**src/rtl/div_seq_if.sv**
```systemverilog
// Handshake bundle between the EX stage and the multi-cycle divider sequencer.
// The EX stage drives the request side (master); the divider answers (slave).
interface div_seq_if #(
   parameter int WIDTH = 32
);
   logic               start_i;
   logic               signed_i;
   logic [WIDTH-1:0]   opNum1_i;
   logic [WIDTH-1:0]   opNum2_i;
   logic               annul_i;
   logic [2*WIDTH-1:0] result_o;
   logic               ready_o;
   logic               stallreq_o;

   modport master (
      output start_i, signed_i, opNum1_i, opNum2_i, annul_i,
      input  result_o, ready_o, stallreq_o
   );

   modport slave (
      input  start_i, signed_i, opNum1_i, opNum2_i, annul_i,
      output result_o, ready_o, stallreq_o
   );
endinterface

```
**src/rtl/div_seq.sv**
```systemverilog
// Multi-cycle restoring divider for DIV/DIVU in the EX stage.
// Holds the pipeline through stallreq_o and returns {remainder, quotient}.
module div_seq #(
   parameter int WIDTH = 32,
   parameter int CNT_W = 6
) (
   input  logic       clk,
   input  logic       rst,
   div_seq_if.slave   bus
);

   typedef enum logic [1:0] {
      IDLE    = 2'd0,
      DIVZERO = 2'd1,
      BUSY    = 2'd2,
      DONE    = 2'd3
   } state_t;

   state_t             state_r;
   state_t             stateNext_s;
   logic [CNT_W-1:0]   cnt_r;
   logic [WIDTH-1:0]   rem_r;
   logic [WIDTH-1:0]   quo_r;
   logic [WIDTH-1:0]   divisor_r;
   logic               dividendSign_r;
   logic               divisorSign_r;
   logic               signed_r;
   logic [2*WIDTH-1:0] result_r;
   logic               ready_r;

   logic [WIDTH-1:0]   absDividend_s;
   logic [WIDTH-1:0]   absDivisor_s;
   logic [WIDTH:0]     remShift_s;
   logic [WIDTH:0]     trialDiff_s;
   logic               borrow_s;
   logic [WIDTH-1:0]   remStep_s;
   logic [WIDTH-1:0]   quoStep_s;
   logic [WIDTH-1:0]   quoFixed_s;
   logic [WIDTH-1:0]   remFixed_s;
   logic               lastStep_s;
   logic               divByZero_s;

   function automatic logic [WIDTH-1:0] negate(input logic [WIDTH-1:0] v);
      return ~v + {{(WIDTH-1){1'b0}}, 1'b1};
   endfunction

   assign divByZero_s   = (bus.opNum2_i == {WIDTH{1'b0}});
   assign absDividend_s = (bus.signed_i && bus.opNum1_i[WIDTH-1]) ? negate(bus.opNum1_i) : bus.opNum1_i;
   assign absDivisor_s  = (bus.signed_i && bus.opNum2_i[WIDTH-1]) ? negate(bus.opNum2_i) : bus.opNum2_i;

   // The partial remainder stays below the divisor, so bit WIDTH of the
   // WIDTH+1-bit difference is set exactly when the trial subtract borrows.
   assign remShift_s  = {rem_r, quo_r[WIDTH-1]};
   assign trialDiff_s = remShift_s - {1'b0, divisor_r};
   assign borrow_s    = trialDiff_s[WIDTH];
   assign remStep_s   = borrow_s ? remShift_s[WIDTH-1:0] : trialDiff_s[WIDTH-1:0];
   assign quoStep_s   = {quo_r[WIDTH-2:0], ~borrow_s};
   assign lastStep_s  = (cnt_r == CNT_W'(WIDTH-1));

   // Signed overflow falls out naturally: |min|/1 = 0x80..0 with no negation.
   assign quoFixed_s  = (signed_r && (dividendSign_r != divisorSign_r)) ? negate(quoStep_s) : quoStep_s;
   assign remFixed_s  = (signed_r && dividendSign_r) ? negate(remStep_s) : remStep_s;

   // Next-state selection; a flush overrides every other transition.
   always_comb begin
      stateNext_s = state_r;
      if (bus.annul_i) begin
         stateNext_s = IDLE;
      end else begin
         case (state_r)
            IDLE: begin
               if (bus.start_i) begin
                  stateNext_s = divByZero_s ? DIVZERO : BUSY;
               end else begin
                  stateNext_s = IDLE;
               end
            end
            BUSY: begin
               if (lastStep_s) begin
                  stateNext_s = DONE;
               end else begin
                  stateNext_s = BUSY;
               end
            end
            DIVZERO: stateNext_s = DONE;
            DONE: begin
               if (!bus.start_i) begin
                  stateNext_s = IDLE;
               end else begin
                  stateNext_s = DONE;
               end
            end
            default: stateNext_s = IDLE;
         endcase
      end
   end

   // State register and the ready flag that mirrors residency in DONE.
   always_ff @(posedge clk or negedge rst) begin
      if (!rst) begin
         state_r <= IDLE;
         ready_r <= 1'b0;
      end else begin
         state_r <= stateNext_s;
         ready_r <= (stateNext_s == DONE);
      end
   end

   // Operand capture, iteration datapath and result register.
   always_ff @(posedge clk or negedge rst) begin
      if (!rst) begin
         cnt_r          <= {CNT_W{1'b0}};
         rem_r          <= {WIDTH{1'b0}};
         quo_r          <= {WIDTH{1'b0}};
         divisor_r      <= {WIDTH{1'b0}};
         dividendSign_r <= 1'b0;
         divisorSign_r  <= 1'b0;
         signed_r       <= 1'b0;
         result_r       <= {(2*WIDTH){1'b0}};
      end else if (bus.annul_i) begin
         cnt_r <= {CNT_W{1'b0}};
      end else begin
         case (state_r)
            IDLE: begin
               if (bus.start_i && !divByZero_s) begin
                  cnt_r          <= {CNT_W{1'b0}};
                  rem_r          <= {WIDTH{1'b0}};
                  quo_r          <= absDividend_s;
                  divisor_r      <= absDivisor_s;
                  dividendSign_r <= bus.opNum1_i[WIDTH-1];
                  divisorSign_r  <= bus.opNum2_i[WIDTH-1];
                  signed_r       <= bus.signed_i;
               end
            end
            BUSY: begin
               rem_r <= remStep_s;
               quo_r <= quoStep_s;
               cnt_r <= cnt_r + {{(CNT_W-1){1'b0}}, 1'b1};
               if (lastStep_s) begin
                  result_r <= {remFixed_s, quoFixed_s};
               end
            end
            DIVZERO: result_r <= {(2*WIDTH){1'b0}};
            DONE:    cnt_r    <= {CNT_W{1'b0}};
            default: cnt_r    <= {CNT_W{1'b0}};
         endcase
      end
   end

   assign bus.result_o   = result_r;
   assign bus.ready_o    = ready_r;
   assign bus.stallreq_o = bus.start_i & ~ready_r & ~bus.annul_i;

endmodule

```
**src/flat_wrapper.sv**
```systemverilog
// flat-port wrapper written by rule: the top's interface ports become plain ports
module div_seq_flat 
#(
   parameter int WIDTH = 32,
   parameter int CNT_W = 6
)
  (clk, rst, bus_start_i, bus_signed_i, bus_opNum1_i, bus_opNum2_i, bus_annul_i, bus_result_o, bus_ready_o, bus_stallreq_o);
  div_seq_if #(.WIDTH(WIDTH)) bus_i ();
  input  logic clk;
  input  logic rst;
  input wire logic [$bits(bus_i.start_i)-1:0] bus_start_i;
  input wire logic [$bits(bus_i.signed_i)-1:0] bus_signed_i;
  input wire logic [$bits(bus_i.opNum1_i)-1:0] bus_opNum1_i;
  input wire logic [$bits(bus_i.opNum2_i)-1:0] bus_opNum2_i;
  input wire logic [$bits(bus_i.annul_i)-1:0] bus_annul_i;
  output wire logic [$bits(bus_i.result_o)-1:0] bus_result_o;
  output wire logic [$bits(bus_i.ready_o)-1:0] bus_ready_o;
  output wire logic [$bits(bus_i.stallreq_o)-1:0] bus_stallreq_o;
  assign bus_i.start_i = bus_start_i;
  assign bus_i.signed_i = bus_signed_i;
  assign bus_i.opNum1_i = bus_opNum1_i;
  assign bus_i.opNum2_i = bus_opNum2_i;
  assign bus_i.annul_i = bus_annul_i;
  assign bus_result_o = bus_i.result_o;
  assign bus_ready_o = bus_i.ready_o;
  assign bus_stallreq_o = bus_i.stallreq_o;
  div_seq #(.WIDTH(WIDTH), .CNT_W(CNT_W)) u_core (.clk(clk), .rst(rst), .bus(bus_i));
endmodule
```
**config.mk**
```make
export PLATFORM = ihp-sg13g2
export DESIGN_NAME = div_seq_flat
export DESIGN_NICKNAME = d
export VERILOG_FILES = /design/src/rtl/div_seq_if.sv /design/src/rtl/div_seq.sv /design/src/flat_wrapper.sv
export SDC_FILE = /design/constraint.sdc
export NUM_CORES = 1
export LEC_CHECK = 0
export ABC_AREA = 0
export BUFFER_PORTS_ARGS = -buffer_cell sg13g2_buf_1
export CAP_MARGIN = 20
export CORE_ASPECT_RATIO = 0.5
export CORE_MARGIN = 35
export CORE_UTILIZATION = 65
export CTS_CLUSTER_SIZE = 5
export DETAILED_ROUTE_END_ITERATION = 6
export HOLD_SLACK_MARGIN = 0.05
export PLACE_DENSITY = 0.89
export SLEW_MARGIN = 5
export SYNTH_ARGS = -nofsm -noshare
export SYNTH_HDL_FRONTEND = slang
export SYNTH_SLANG_ARGS = --single-unit
```
**constraint.sdc**
```tcl
create_clock -name clk -period 9.3 [get_ports clk]
set_clock_uncertainty 0.2 [all_clocks]
set_input_delay 0 -clock clk [delete_from_list [all_inputs] [get_ports clk]]
set_output_delay 0 -clock clk [all_outputs]
set_load 0.005 [all_outputs]
```
# After elaboration in Yosys (flattened, before gate mapping)

Cells that the tools add are included.
W data, S select, Z words.

Register bits after elaboration: 172
Input bits: 69
Output and inout port bits: 66
Word-level logic and storage cells: 69

$add $sub $neg: 6
Eq/ne operators: 9
Mux-type cells: 20
Bitwise logic cells: 9
Reductions and logical operators: 15

Operators with widths:

| cell                    | number |
|---|---|
| $mux W32                | 7 |
| $add A32 B1 Y32 const B | 4 |
| $not A32 Y32            | 4 |
| $pmux W32 S2            | 2 |
| $pmux W64 S2            | 1 |
| $mux W64                | 1 |
| $sub A33 B32 Y33        | 1 |
| $logic_not A32 Y1       | 1 |
| $pmux W6 S3             | 1 |
| $mux W6                 | 2 |
| $reduce_and A3 Y1       | 3 |
| $mux W2                 | 4 |
| $pmux W2 S4             | 1 |
| $add A6 B1 Y6 const B   | 1 |
| $eq A2 B2 Y1 const B    | 3 |
| $eq A6 B5 Y1 const B    | 1 |
| $logic_and A1 B1 Y1     | 5 |
| $ne A2 B1 Y1 const B    | 2 |
| $reduce_bool A2 Y1      | 2 |
| $reduce_bool A4 Y1      | 1 |
| $ne A3 B2 Y1 const B    | 1 |
| $not A1 Y1              | 3 |
| $and A1 B1 Y1           | 2 |
| $eq A2 B1 Y1 const B    | 1 |
| 5 further kinds         | 5 |

# Longest topological paths before layout

Gate-level depths: netlist (run 1).

Word-level depth: 7
Depth in mapped cells: 26
Gate-level depth less buffers: 14

# Least setup slack after synthesis (run 1)

No wires, ideal clock.

Kind: register -> register
Start: register u_core.divisor_r[0]
End: register u_core.result_r[60], in the netlist u_core.bus.result_o[60]
Library setup time: 128 ps
Arrival: 2785 ps
Data required time: 8972 ps
Setup slack: 6187 ps
Cell stages (with the launch flop): 25
Path buffers: 10
Clock period less this slack: 3113 ps
Cells stage by stage: dfrbpq_1 buf_16 nor2b_2 a221oi_1 buf_4 or4_1 a22oi_1 buf_8 a221oi_1 buf_4 a22oi_1 buf_4 a221oi_1 buf_4 buf_16 nand2_1 xor2_1 and4_1 buf_2 and4_1 buf_4 and4_1 buf_2 mux2_1 o21ai_1

Cells in the longest elaborated chain, start to end: 7

RTL lines:

| what                     | RTL line       | source |
|---|---|---|
| start: declaration       | div_seq.sv:24  | `logic [WIDTH-1:0] divisor_r;` |
| start signal: assignment | div_seq.sv:115 | `divisor_r <= {WIDTH{1'b0}};` |
| start signal: assignment | div_seq.sv:129 | `divisor_r <= absDivisor_s;` |
| $sub A33 B32 Y33 *       | div_seq.sv:54  | `assign trialDiff_s = remShift_s - {1'b0, divisor_r};` |
| $mux W32 *               | div_seq.sv:56  | `assign remStep_s = borrow_s ? remShift_s[WIDTH-1:0] : trialDiff_s[WIDTH-1:0];` |
| $not A32 Y32             | div_seq.sv:44  | `return ~v + {{(WIDTH-1){1'b0}}, 1'b1};` |
| $add A32 B1 Y32          | div_seq.sv:44  |  |
| $mux W32 *               | div_seq.sv:62  | `assign remFixed_s = (signed_r && dividendSign_r) ? negate(remStep_s) : remStep_s;` |
| $mux W64 *               | div_seq.sv:139 | `if (lastStep_s) begin` |
| $pmux W64 S2 *           | div_seq.sv:123 | `case (state_r)` |
| end signal: assignment   | div_seq.sv:119 | `result_r <= {(2*WIDTH){1'b0}};` |
| end signal: assignment   | div_seq.sv:140 | `result_r <= {remFixed_s, quoFixed_s};` |
| end signal: assignment   | div_seq.sv:143 | `DIVZERO: result_r <= {(2*WIDTH){1'b0}};` |
| end: declaration         | div_seq.sv:28  | `logic [2*WIDTH-1:0] result_r;` |

Mark *: on every way between the ends. The rest lies on a longest branch, timed or not. The select of a mux whose other input is x is not followed.
A chain may end at the register's enable or synchronous reset.

# Worst setup path in the final report (run 1)

Start: register u_core.divisor_r[0]
End: register u_core.result_r[53], in the netlist u_core.bus.result_o[53]

The elaborated chain is that of the path after synthesis.

==> impl_metrics.toml, run 1 <==
[sta]
fin_ws_ns = 4.87
period_share_pct = 47.7
tightest_slew_ns = 0.508
hold_ws_ns = 0.0785
setup_viol = 0
fmax_mhz = 226
slew_headroom_pct = 79.7
fin_crit_ns = 4.43
hold_viol = 0
rsz0062_at_grt = "false"
setup_tns_ns = 0
drv_fanout = 1
slew_violations = 0

[setup_path]
cp_slowest_stage_delay_ns = 0.49
regToRegStartpoint = "u_core.divisor_r[0]"
crit_type = "flip-flop to flip-flop"
worstRegToRegCells = 16
cpMaxStageDelayCell = "a221oi_1"
end_kind = "flip-flop"
worst_path_most_repeated_cell = "a221oi_1"
critPathLaunchType = "flip-flop"
cp.required_ns = 9.34
crit_chain = "nor2b_2 -> a221oi_1 -> or4_1 -> a22oi_1 -> a221oi_1 -> a22oi_1 -> a221oi_1 -> buf_1 -> buf_1 -> nand2_1 -> xor2_1 -> nand4_1 -> nor4_2 -> a21oi_1 -> xnor2_1 -> o21ai_1"
crit_fanout = 7
r2r_setup_slack_ns = 4.87
timing.rr.end = "u_core.bus.result_o[53]"
arrival_ns = 4.47

[placement]
gp_congestion = 0.529
io_buffers = 134
preCtsSetupSlack_ns = 5.11
hpwl_um = 38300

[synth]
synth_top_cell_by_area = "dfrbpq_1"
synthTopCellsByArea = "dfrbpq_1, o21ai_1, nand2_1"
yosys_most_used_dff = "dfrbpq_1"
yosysTopAreaCellShare_pct = 35.4
ys_seq_elements = 172
syn_nets = 1814
yosysUniqueCellTypes = 39
ys_seq_area_share_pct = 35.4
syn_area_mm2 = 0.0238
synth_area_per_cell_um2 = 13.6
yosysWarnings = 1
netlist_instances = 1745

[detailed_routing]
drc = 0
wl_per_cell_um = 30.4
routed-wl-metal3_um = 23600
dr_wl_metal4_um = 7430
num_vias = 13900
wirelength_um = 60400
drt_first_iter_violations = 1244
first_pass_iters = 5
vias_per_cell = 7.02
antenna_left = 0
wl_metal2_um = 29200

[final_layout]
nFillCells = 1390
antennaDiodeCount = 0
area_growth_pct = 14.7
drive_above_1_share_pct = 3.73
final_core_util_pct = 76.4
fin_nets = 2043

[cts]
numCtsBuffers = 49
cts_tree = "built"
cts_root_buf = "buf_8"
clk_path_buf_depth = 3
cts.sink_count = 172
hold_buffers = 147
postCtsSetupRepairBufs = 0
clk_latency_ns = 0.38
cts-htree-levels = 5
cts_resized = 0
clk_pin_slew_ns = 0.03

[outcome]
violations = "fanout limit"
status = "complete, but fails checks"

[die]
die_w_um = 341
initial_utilization_pct = 66.6
num_io_pins = 135
die_area_mm2 = 0.0699
coreArea_mm2 = 0.0358
die-height_um = 205
nWellTaps = 0
row_count = 35

[global_routing]
grtUsageTotal_pct = 10.9
grt_pass1_vias = 13100
grt_pass1_wl_um = 92600
gr-total-overflow = 0
antenna_found_initial = 0
grt_max_degree = 17

[flow_run]
drv_cap = 0

[hold_path]
min_path_cells = 2
hold_class = "flip-flop to flip-flop"
min_to = "u_core.bus.result_o[41]"
min_from = "u_core.bus.result_o[41]"

[power]
p_per_area_mw_per_mm2 = 86.4
p_leak_nw = 761
irDropWorstVdd_mv = 1.49
-- how the worst max path moves through the flow --
stage	start	end	slack [ns]	cells past startpoint
floorplan	u_core.divisor_r[0]	u_core.bus.result_o[60]	6.19	24
global placement	u_core.divisor_r[0]	u_core.bus.result_o[60]	5.29	17
detailed placement	u_core.divisor_r[0]	u_core.bus.result_o[52]	5.11	15
CTS	u_core.divisor_r[0]	u_core.bus.result_o[60]	5.08	17
global route	u_core.divisor_r[0]	u_core.bus.result_o[53]	4.52	17
finish	u_core.divisor_r[0]	u_core.bus.result_o[53]	4.87	16
-- Yosys cell counts (all sizes together) (24+ instances only) --
| cell type | instances |
|---|---|
| nand4 | 24 |
| dfrbpq | 172 |
| a221oi | 24 |
| a21oi | 118 |
| nand2 | 238 |
| nor2b | 42 |
| inv | 80 |
| nand2b | 45 |
| nor3 | 38 |
| nor2 | 156 |
| nand3 | 37 |
| o21ai | 204 |
| xnor2 | 105 |
| xor2 | 65 |
| buf | 218 |
-- per-layer routing --
metal / share of wire, % / global-route usage (%) / vias to the layer above
Metal1: - / - / 6356
Metal2: 48 / 28.3 / 6442
Metal3: 39 / 15.2 / 1102
Metal4: 12 / 1.70 / 25
Metal5: 0.29 / 0 / -
-- worst max-delay path: cells and delay by family, from the launching register on --
kind / cells / cell delay, ns
buffers and inverters: 2 / 0.46
flip-flops: 1 / 0.22
AO/OA/AOI/OAI: 7 / 1.94
XOR/XNOR: 2 / 0.35
AND/OR/NAND/NOR: 5 / 1.15
-- cells in the final DEF, fill, tap and decap left out, types with 18 or more instances in the layout --
| cell | n |
|---|---|
| a21o_1 | 18 |
| a21oi_1 | 116 |
| a221oi_1 | 24 |
| a22oi_1 | 22 |
| and2_1 | 21 |
| buf_1 | 249 |
| buf_8 | 33 |
| dfrbpq_1 | 172 |
| dlygate4sd3_1 | 147 |
| inv_1 | 89 |
| mux2_1 | 20 |
| nand2_1 | 236 |
| nand2b_1 | 45 |
| nand3_1 | 37 |
| nand4_1 | 24 |
| nor2_1 | 154 |
| nor2b_1 | 38 |
| nor3_1 | 36 |
| o21ai_1 | 204 |
| or2_1 | 20 |
| xnor2_1 | 105 |
| xor2_1 | 65 |
-- flip-flops by register name, indices dropped and copies added (netlist names) --
signal                 cells
u_core.bus.ready_o         1
u_core.bus.result_o       64
u_core.cnt_r               6
u_core.dividendSign_r      1
u_core.divisorSign_r       1
u_core.divisor_r          32
u_core.quo_r              32
u_core.rem_r              32
u_core.signed_r            1
u_core.state_r             2
-- where the power goes --
part           total (mW)  internal (mW)  switching, mW
logic               0.444          0.194          0.249
registers            1.13           1.08         0.0574
clock network       0.782          0.515          0.267
total                2.36           1.79          0.574
-- final cells by class --
class / count / area, um^2 / area share [%]
multi-input cells: 1275 / 12700 / 46.4
repair buffers: 396 / 4210 / 15.4
clock inverters: 12 / 65.3 / 0.239
inverters: 80 / 441 / 1.61
clock buffers: 49 / 1500 / 5.51
flip-flops and latches: 172 / 8430 / 30.9
-- logic make-up (layout without fill, tap and decap cells) --
| family | after synthesis | in the layout | synth area share, % |
|---|---|---|---|
| AOI/OAI and AO/OA | 386 | 386 | 15.7 |
| xor gates and xnor gates | 170 | 170 | 10.4 |
| buffers and inverters | 298 | 537 | 11.4 |
| DFF | 172 | 172 | 35.4 |
| muxes | 20 | 20 | 1.52 |
| and+or+nand+nor | 699 | 699 | 25.5 |
-- stage by stage --
| step | cells | instance area (um^2) | total power, mW |
|---|---|---|---|
| after global routing | 1984 | 27300 | 2.43 |
| after global placement | 1776 | 23300 | 1.49 |
| after CTS | 1984 | 27300 | 2.32 |
| after floorplan | 1745 | 23800 | 1.45 |
| after detailed placement | 1776 | 23300 | 1.50 |
| final | 1984 | 27300 | 2.36 |
Power figures use the tool's default switching activity.
==> run 2: changes to the inputs <==
--- a/config.mk
+++ b/config.mk
@@ -10,11 +10,11 @@
 export CAP_MARGIN = 20
 export CORE_ASPECT_RATIO = 0.5
 export CORE_MARGIN = 35
-export CORE_UTILIZATION = 65
+export CORE_UTILIZATION = 61
 export CTS_CLUSTER_SIZE = 5
 export DETAILED_ROUTE_END_ITERATION = 6
 export HOLD_SLACK_MARGIN = 0.05
-export PLACE_DENSITY = 0.89
+export PLACE_DENSITY = 0.84
 export SLEW_MARGIN = 5
 export SYNTH_ARGS = -nofsm -noshare
 export SYNTH_HDL_FRONTEND = slang
==> constraint.sdc (replaced) <==
create_clock -name clk -period 4.5 [get_ports clk]
set_clock_uncertainty 0.2 [all_clocks]
set_input_delay 0 -clock clk [delete_from_list [all_inputs] [get_ports clk]]
set_output_delay 0 -clock clk [all_outputs]
set_load 0.005 [all_outputs]
==> run 2 against run 1 <==
  * Power is 130% higher
  * Die area is 4.7% higher
  * Design area is 0.86% higher
  * The run still ends with fanout limit unresolved
  * Via count is 5.4% lower
  * Combinational power is 98% higher
==> impl_metrics.toml, run 2 (synthesized netlist as in run 1, its figures left out) <==
[setup_path]
cpMaxStageDelayCell = "a221oi_1"
r2r_setup_slack_ns = 0.33
path_buf_inv = 3
crit_fanout = 8
cp.required_ns = 4.43
critPathLaunchType = "flip-flop"
end_kind = "flip-flop"
arrival_ns = 4.10
crit_type = "flip-flop to flip-flop"
crit_chain = "nor2b_2 -> a221oi_1 -> or4_1 -> a22oi_1 -> a221oi_1 -> a22oi_1 -> a221oi_1 -> buf_1 -> buf_1 -> buf_1 -> nor2_1 -> nor4_1 -> and4_1 -> and4_1 -> and3_2 -> mux2_1 -> nand4_1"
crit_family = "compound AO/OA/AOI/OAI gates"
cp_slowest_stage_delay_ns = 0.38

[cts]
clk_pin_slew_ns = 0.02
cts_tree = "built"
clk_latency_ns = 0.29
numCtsBuffers = 49
clk_path_buf_depth = 3
cts_root_buf = "buf_16"
cts.sink_count = 172
cts-htree-levels = 5

[global_routing]
grt_pass1_wl_um = 87700
grtUsageTotal_pct = 9.82
gr-total-overflow = 0
antenna_found_initial = 0
grt_max_degree = 17
grt_pass1_vias = 12700

[detailed_routing]
drt_first_iter_violations = 1125
num_vias = 13200
wl_metal2_um = 29300
routed-wl-metal3_um = 23000
antenna_left = 0
wl_per_cell_um = 29.0
dr_wl_metal4_um = 4340
first_pass_iters = 5
vias_per_cell = 6.73
drc = 0
maxUsedRoutingLayer = "Metal5"
wirelength_um = 56700

[power]
pwr-share-comb_pct = 16.2
power_switching_mw = 1.24
p_leak_nw = 887
p_per_area_mw_per_mm2 = 197
irDropWorstVdd_mv = 8.09
swShare_pct = 22.8
seqPwrFrac_pct = 43.1
pwr-share-clk_pct = 40.8
internal_power_mw = 4.19

[sta]
fmax_mhz = 240
period_share_pct = 92.8
slew_headroom_pct = 83.9
rsz0062_at_grt = "false"
setup_tns_ns = 0
drv_fanout = 1
fin_crit_ns = 4.17
hold_ws_ns = 0.0766
setup_viol = 0
slew_violations = 0
hold_viol = 0
tightest_slew_ns = 0.404

[outcome]
status = "complete, but fails checks"
violations = "fanout limit"

[placement]
hpwl_um = 38700
gp_congestion = 0.535
io_buffers = 134
placed_cells = 1783

[final_layout]
area_growth_pct = 15.7
final_cell_mix = "buf_1, nand2_1, o21ai_1"
antennaDiodeCount = 0
mostFrequentLayoutCell = "buf_1"
fin_nets = 2017
nFillCells = 1579
multiInputGateArea_mm2 = 0.0127
largest_reg_flops = 64
fin_cells = 1958
seq_area_mm2 = 0.00843
drive_above_1_share_pct = 3.88

[die]
die-height_um = 210
row_count = 36
die_area_mm2 = 0.0732
die_w_um = 349
num_io_pins = 135
initial_utilization_pct = 62.7
nWellTaps = 0
coreArea_mm2 = 0.0380

[hold_path]
hold_class = "flip-flop to flip-flop"

[flow_run]
drv_cap = 0
## run 2: cell types whose count changed in the layout (fill, tap and decap cells not counted)
cell           previous run  this run
buf_16                   16        49
buf_2                     0         2
buf_1                   249       254
dlygate4sd3_1           147       114
buf_8                    33         0
## run 2: what timing repair did
item / CTS / global route
hold buffers: 114 / 0
setup buffers: 0 / 0
endpoints found under the hold margin: 93 / 0
endpoints found under the setup margin: 0 / 0
resized for setup: 0 / 0
## run 2: final cells by class
cell class              instances  share of cell area, %
clock buffers                  49                   8.07
clock inverters                12                  0.237
inverters                      80                   1.60
multi-input cells            1275                   46.0
flip-flops and latches        172                   30.6
repair buffers                370                   13.5
## run 2: path summary, 6_finish.rpt
| kind | from | end | cells past startpoint |
|---|---|---|---|
| max | u_core.divisor_r[0] | u_core.bus.result_o[61] | 17 |
| min reg2reg | u_core.bus.result_o[50] | u_core.bus.result_o[50] | 2 |
| max reg2reg | u_core.divisor_r[0] | u_core.bus.result_o[61] | 17 |
| max in group asynchronous | rst | u_core.bus.result_o[49] | 7 |
| min in group asynchronous | rst | u_core.bus.result_o[9] | 2 |
| min | u_core.bus.result_o[50] | u_core.bus.result_o[50] | 2 |
## run 2: power by group through the flow
| stage | logic [mW] | registers [mW] | clock network (mW) |
|---|---|---|---|
| floorplan | 0.735 | 2.26 | 0 |
| global placement | 0.730 | 2.34 | 0 |
| detailed placement | 0.746 | 2.35 | 0 |
| CTS | 0.846 | 2.34 | 2.20 |
| global route | 0.959 | 2.35 | 2.28 |
| finish | 0.880 | 2.34 | 2.22 |
## run 2: metrics by stage
step | total power [mW] | utilization [%] | worst slack [ns] | instance area (um^2)
final | 5.44 | 72.6 | 0.325 | 27500
after global routing | 5.59 | 72.6 | 0.0410 | 27500
after detailed placement | 3.09 | 61.6 | 0.515 | 23400
after CTS | 5.38 | 72.6 | 0.415 | 27500
after floorplan | 3.00 | - | 1.39 | 23800
after global placement | 3.08 | 61.6 | 0.693 | 23400
## run 2: worst register-to-register path, delay by kind of cell, from the launching register on
family          cells  stage delay [ns]
buf+inv             3             0.56
compound gates      5             1.50
mux                 1             0.14
flops               1             0.22
simple gates        8             1.40
## run 2: layer usage
layer   up-vias  GRT usage (%)
Metal1     6301              -
Metal2     6183           25.4
Metal3      690           14.4
Metal4        4          0.636
Metal5        -              0
